===== config.mk =====
export PLATFORM = asap7
export DESIGN_NAME = clken_gen
export DESIGN_NICKNAME = d
export VERILOG_FILES = /design/src/rtl/clken_gen.sv
export SDC_FILE = /design/constraint.sdc
export NUM_CORES = 1
export LEC_CHECK = 0
export BUFFER_PORTS_ARGS = -buffer_cell BUFx2_ASAP7_75t_R
export CAP_MARGIN = 20
export CORE_ASPECT_RATIO = 0.7
export CORE_UTILIZATION = 52
export CORNER = TC
export DETAILED_ROUTE_END_ITERATION = 8
export PLACE_DENSITY = 0.8
export SLEW_MARGIN = 20
export SYNTH_ARGS = -nofsm -noshare
export SYNTH_HDL_FRONTEND = slang
export SYNTH_SLANG_ARGS = --single-unit

===== constraint.sdc =====
# times in ps, capacitances in fF
create_clock -name clk -period 485 [get_ports clk]
set_input_delay 24.25 -clock clk [delete_from_list [all_inputs] [get_ports clk]]
set_output_delay 24.25 -clock clk [all_outputs]
set_load 1 [all_outputs]

===== src/rtl/clken_gen.sv =====
// Multi-channel clock-enable generator with glitch-free divisor updates and
// a stretched downstream reset.
module clken_gen #(
    parameter int unsigned NCH      = 3,
    parameter int unsigned CW       = 8,
    parameter int unsigned DIV_RST  = 2,
    parameter int unsigned RST_HOLD = 16
) (
    input  logic             clk,
    input  logic             reset,
    input  logic [NCH-1:0]   div_wr,
    input  logic [CW-1:0]    div_wdata,
    input  logic             resync,
    output logic [NCH-1:0]   ce,
    output logic [NCH-1:0]   phase,
    output logic             rst_out
);

    localparam int unsigned HW = (RST_HOLD > 0) ? $clog2(RST_HOLD + 1) : 1;

    logic [HW-1:0] hold_q;
    logic          rst_out_q;

    // rst_out falls on the edge after the hold counter reaches RST_HOLD
    always_ff @(posedge clk) begin
        if (reset) begin
            hold_q    <= '0;
            rst_out_q <= 1'b1;
        end else if (rst_out_q) begin
            if (hold_q == HW'(RST_HOLD)) begin
                rst_out_q <= 1'b0;
            end else begin
                hold_q <= hold_q + HW'(1);
            end
        end
    end

    assign rst_out = rst_out_q;

    for (genvar i = 0; i < NCH; i++) begin : g_ch
        logic [CW-1:0] cnt_q;
        logic [CW-1:0] div_act_q;
        logic [CW-1:0] div_pend_q;
        logic          wrap;
        logic [CW-1:0] div_nxt;

        assign wrap    = (cnt_q == div_act_q);
        // A write coinciding with a wrap or resync takes effect immediately
        assign div_nxt = div_wr[i] ? div_wdata : div_pend_q;

        always_ff @(posedge clk) begin
            if (reset) begin
                cnt_q      <= '0;
                div_act_q  <= CW'(DIV_RST);
                div_pend_q <= CW'(DIV_RST);
            end else begin
                if (div_wr[i]) begin
                    div_pend_q <= div_wdata;
                end
                if (!rst_out_q) begin
                    if (resync || wrap) begin
                        cnt_q     <= '0;
                        div_act_q <= div_nxt;
                    end else begin
                        cnt_q <= cnt_q + CW'(1);
                    end
                end
            end
        end

        assign ce[i]    = wrap & ~rst_out_q;
        assign phase[i] = (cnt_q <= (div_act_q >> 1)) & ~rst_out_q;
    end

endmodule


# --- After elaboration in Yosys (flattened, before gate mapping) ---
# Cells that the tools add are included.
word_totals:
  register_bits: 78
  input_bits: 14
op_classes:
  magnitude_cmp: 3
  n_mux: 8
  n_addsub: 4
  n_eq_ne: 4
  bitwise: 8
  n_reduce_logical: 7
ops:
  columns: ["cell", "n"]
  rows:
  - ["$mux W8", 6]
  - ["$add A8 B1 Y8 const B", 3]
  - ["$eq A8 B8 Y1", 3]
  - ["$le A8 B7 Y1", 3]
  - ["$reduce_and A2 Y1", 4]
  - ["$and A1 B1 Y1", 6]
  - ["$add A5 B1 Y5 const B", 1]
  - ["$eq A5 B5 Y1 const B", 1]
  - ["$logic_or A1 B1 Y1", 3]
  - ["$mux W1", 2]
  - ["$not A1 Y1", 2]

# --- Logic depth before layout (Yosys ltp) ---
depth:
  word_depth: 3
  depth_mapped: 8
  ltp_nobuf: 5

# --- Least setup slack after synthesis ---
# OpenSTA, ideal clock, no wires.
synth_path:
  kind: "register to register"
  from: "register g_ch[0].cnt_q[2]"
  to: "register g_ch[0].div_act_q[1]"
  path_stages_with_launch: 8
  synth_period_minus_slack_ps: 266.7
  arrival_ps: 247.5
  t_required_ps: 465.7
  path_buffers: 2
  slack_ps: 218.3
  path_cell_list: "DFFHQNx1 INVx1 AOI22x1 OA211x2 BUFx3 NAND2x2 BUFx4f AO211x2"
synth_between:
  elab_chain_len: 3
synth_lines:
  columns: ["element", "line_no", "text"]
  rows:
  - ["start: declaration", "41", "logic [CW-1:0] cnt_q;"]
  - ["start signal: assignment", "65", "cnt_q <= cnt_q + CW'(1);"]
  - ["$eq A8 B8 Y1", "47", "assign wrap = (cnt_q == div_act_q);"]
  - ["$logic_or A1 B1 Y1", "61", "if (resync || wrap) begin"]
  - ["$reduce_and A2 Y1 (no source line)", null, null]
  - ["end signal: assignment", "54", "div_act_q <= CW'(DIV_RST);"]
  - ["end signal: assignment", "63", "div_act_q <= div_nxt;"]
  - ["end: declaration", "42", "logic [CW-1:0] div_act_q;"]
# Every way passes these cells.
# A chain may end at the register's enable or synchronous reset.

# --- Worst setup path after layout ---
layout_path:
  from: "register g_ch[0].cnt_q[0]"
  to: "output ce[0]"
layout_between:
  elab_chain_len: 2
layout_lines:
  columns: ["element", "line_no", "text"]
  rows:
  - ["$eq A8 B8 Y1", "47", null]
  - ["$and A1 B1 Y1", "71", "assign ce[i] = wrap & ~rst_out_q;"]
  - ["end: declaration", "14", "output logic [NCH-1:0] ce,"]
# Every way passes these cells.

==> qor.csv <==
stage;metric;value;unit
placed_design;portBuffers;20;
finish;fin_cells;550;
sta;max_freq;2.63;GHz
drt;first_iter_violations;88;
cts;cts_buffers;9;
placed_design;dp.cells;527;
placed_design;gp_congestion;0.586;
drt;drt-total-wl;1060;um
drt;postRouteAntennaNets;0;
cts;clk_pin_slew_worst_paths;24;ps
logic_synthesis;synth_top_cell_by_area;DFFHQNx1;
worst_setup_path;reg2reg_slack;178;ps
power_and_ir_drop;power_switching_share;22.3;%
sta;finalSetupViolCount;0;
finish;n_antenna_cell;0;
floorplanning;floorplan.rows;34;
logic_synthesis;synth_seq_area_share;35.1;%
cts;cts_tree;built;
cts;h-tree-depth;3;
sta;layout_min_cycle_time;381;ps
finish;nFillCells;566;
worst_setup_path;worstPathArrival;356;ps
worst_setup_path;path_buf_inv;2;
finish;multiInputGateArea;36.1;um2
placed_design;dp_hpwl;770;um
drt;wl_per_cell;1.93;um
logic_synthesis;synth.most_common_cell;DFFHQNx1;
global_routing;grt_max_degree;32;
floorplanning;dieArea;174;um2
logic_synthesis;yosys-top-cells-count;DFFHQNx1 (78), NAND2x1 (46), INVx1 (41);
logic_synthesis;synth_flop_cell;DFFHQNx1;
finish;nets;491;
power_and_ir_drop;internal_power;272;uW
sta;slew_headroom;36.3;%
sta;hold_viol_final;0;
floorplanning;start_util;53.1;%
worst_setup_path;critPathSlowestCell;DFFHQNx1;
logic_synthesis;synth.top_cell.area_share;35.1;%
global_routing;grt_pass1_vias;3737;
finish;syn_to_final_growth;2.90;%
placed_design;place_area;64.2;um2
hold_path;hold_path_class;in -> reg;
sta;max_slew.worst_pin.slew;204;ps
power_and_ir_drop;pwr-share-seq;55.9;%
logic_synthesis;syn_area;64.8;um2
worst_setup_path;crit_path_end_kind;output port;
cts;root_buffer;BUFx4;
power_and_ir_drop;pwr-share-comb;5.8;%
cts;postCtsSetupBuffers;0;
drt;via_per_inst;7.43;
logic_synthesis;syn_area_per_cell;0.134;um2
floorplanning;ioPinCount;21;
sta;tns;0;ps
sta;skew;4.30;ps
floorplanning;die_h;11.3;um
sta;final_max_slew_viol_count;0;
worst_setup_path;required;461;ps
worst_setup_path;crit_path_start_kind;flop;
finish;drive_above_1_share;38.0;%
global_routing;grt_pass1_wl;1740;um
power_and_ir_drop;ir_drop;1800;uV
cts;postCtsResizedCells;0;
logic_synthesis;synthCells;482;
floorplanning;coreArea;122;um2
outcome;status;complete, no violations;
worst_setup_path;critPathMaxFanout;17;
worst_setup_path;path_cells;INVx1 > OA222x2 > AND3x1 > NAND2x2 > NOR2x1 > BUFx2;
sta;rsz0062_at_grt;no;
worst_setup_path;path_class;reg -> out;
logic_synthesis;syn_nets;496;
cts;ctsHoldBuffers;7;
power_and_ir_drop;switching_power;78.2;uW
worst_setup_path;cp_top_family;simple AND/OR/NAND/NOR gates;
finish;fin_area;66.6;um2
finish;register_area;22.7;um2
logic_synthesis;synth.distinct_cells;41;
drt;vias;4085;
logic_synthesis;async_flop_share;0;%
power_and_ir_drop;leakagePower;65.6;nW
drt;drc;0;
logic_synthesis;ys_warn_count;1;
worst_setup_path;cpPeakStageDelay;77;ps
global_routing;track_usage;7.91;%
logic_synthesis;ys_ff_latch;78;
drt;first_pass_iters;4;
cts;cts.sinks;78;
global_routing;grt.overflow.total;0;
floorplanning;die_x;15.3;um
logic_synthesis;yosys-top-cells-area;DFFHQNx1 (35%), XNOR2x2 (9.2%), NAND2x1 (6.2%), OA211x2 (4.5%), AND2x2 (3.5%);
job;cap_violations;0;
power_and_ir_drop;p_per_area;5250;mW/mm2
power_and_ir_drop;clkPwrFrac;38.3;%
power_and_ir_drop;finalPower;350;uW
cts;clock_latency;64;ps
cts;clk_path_buf_depth;2;
sta;final.period_utilization;78.5;%
[area by class of cell]
class / count / area share, %
Inverter: 41 / 2.69
Sequential cell: 78 / 34.1
Clock inverter: 1 / 0.109
Timing Repair Buffer: 28 / 3.09
Clock buffer: 15 / 2.76
Tap cell: 68 / 2.98
Multi-Input combinational cell: 319 / 54.2
[flip-flops by register name, summed over array words and instances (netlist names)]
register and count:
g_ch.cnt_q 24, g_ch.div_act_q 24, rst_out 1, g_ch.div_pend_q 24, hold_q 5
[per-layer routing]
layer | vias up | wire length, um | part of all wire, % | GRT usage [%]
M1 | 1626 | - | - | -
M2 | 2175 | 437 | 41 | 19.7
M3 | 249 | 474 | 45 | 14.1
M4 | 35 | 124 | 12 | 2.41
M5 | 0 | 27 | 2.5 | 2.68
M6 | 0 | 0 | 0 | 0
M7 | - | 0 | 0 | 0
[metrics by stage]
| stage | hold slack [ps] | worst slack [ps] | util (%) |
|---|---|---|---|
| 2_1_floorplan | 36.3 | 218 | - |
| 6_report | 2.27 | 104 | 54.6 |
| 3_5_place_dp | 67.6 | 178 | 52.7 |
| 5_1_grt | 0.211 | 92.7 | 54.6 |
| 3_3_place_gp | 67.2 | 182 | 52.7 |
| 4_1_cts | 0.863 | 108 | 54.6 |
[worst paths after layout]
check | start | end | cells past startpoint
setup / recovery | g_ch[0].cnt_q[0] | ce[0] | 6
hold / removal | div_wr[2] | g_ch[2].div_pend_q[1] | 4
setup reg to reg | g_ch[2].div_act_q[4] | g_ch[2].div_act_q[1] | 5
hold reg to reg | hold_q[4] | hold_q[4] | 2
[cell families (layout without fill, tap and decap cells)]
kind of cell	after synthesis	count (layout)	synth area share, %
AO/OA/AOI/OAI	108	108	20.6
adder cells (fa/ha/maj)	1	1	0.203
AND/OR/NAND/NOR	162	162	23.0
XOR/XNOR	48	48	11.9
buffers and inverters	85	85	9.05
flip-flops	78	78	35.1
[tightest hold or removal path: cells and delay by family]
family,cells,cell delay [ps]
simple gates,1,11
compound gates,1,21
buf+inv,2,26
[power groups by stage]
stage / combinational [mW] / sequential [mW] / clock, mW
2_1_floorplan: 0.0179 / 0.203 / 0
3_3_place_gp: 0.0191 / 0.203 / 0
3_5_place_dp: 0.0193 / 0.204 / 0
4_1_cts: 0.0203 / 0.196 / 0.136
5_1_grt: 0.0214 / 0.196 / 0.141
6_report: 0.0203 / 0.196 / 0.134
[placed cells by master (no fill, tap or decap), drive strengths merged, types with 2 or more instances in the layout]
cell	netlist	layout
DFFHQN	78	78
OAI21	14	14
XNOR2	39	39
OR5	3	3
AND5	3	3
OA21	19	19
AOI22	7	7
AND4	13	13
NOR2	13	13
BUF	44	43
AO21	14	14
AO22	2	2
NOR3	2	2
OA211	25	25
INV	41	42
AND3	24	24
AOI211	7	7
OR3	12	12
AND2	27	27
NAND2	47	47
XOR2	9	9
AO221	13	13
OR2	14	14
OR4	3	3
No activity file was read; power rests on OpenSTA's default activity.
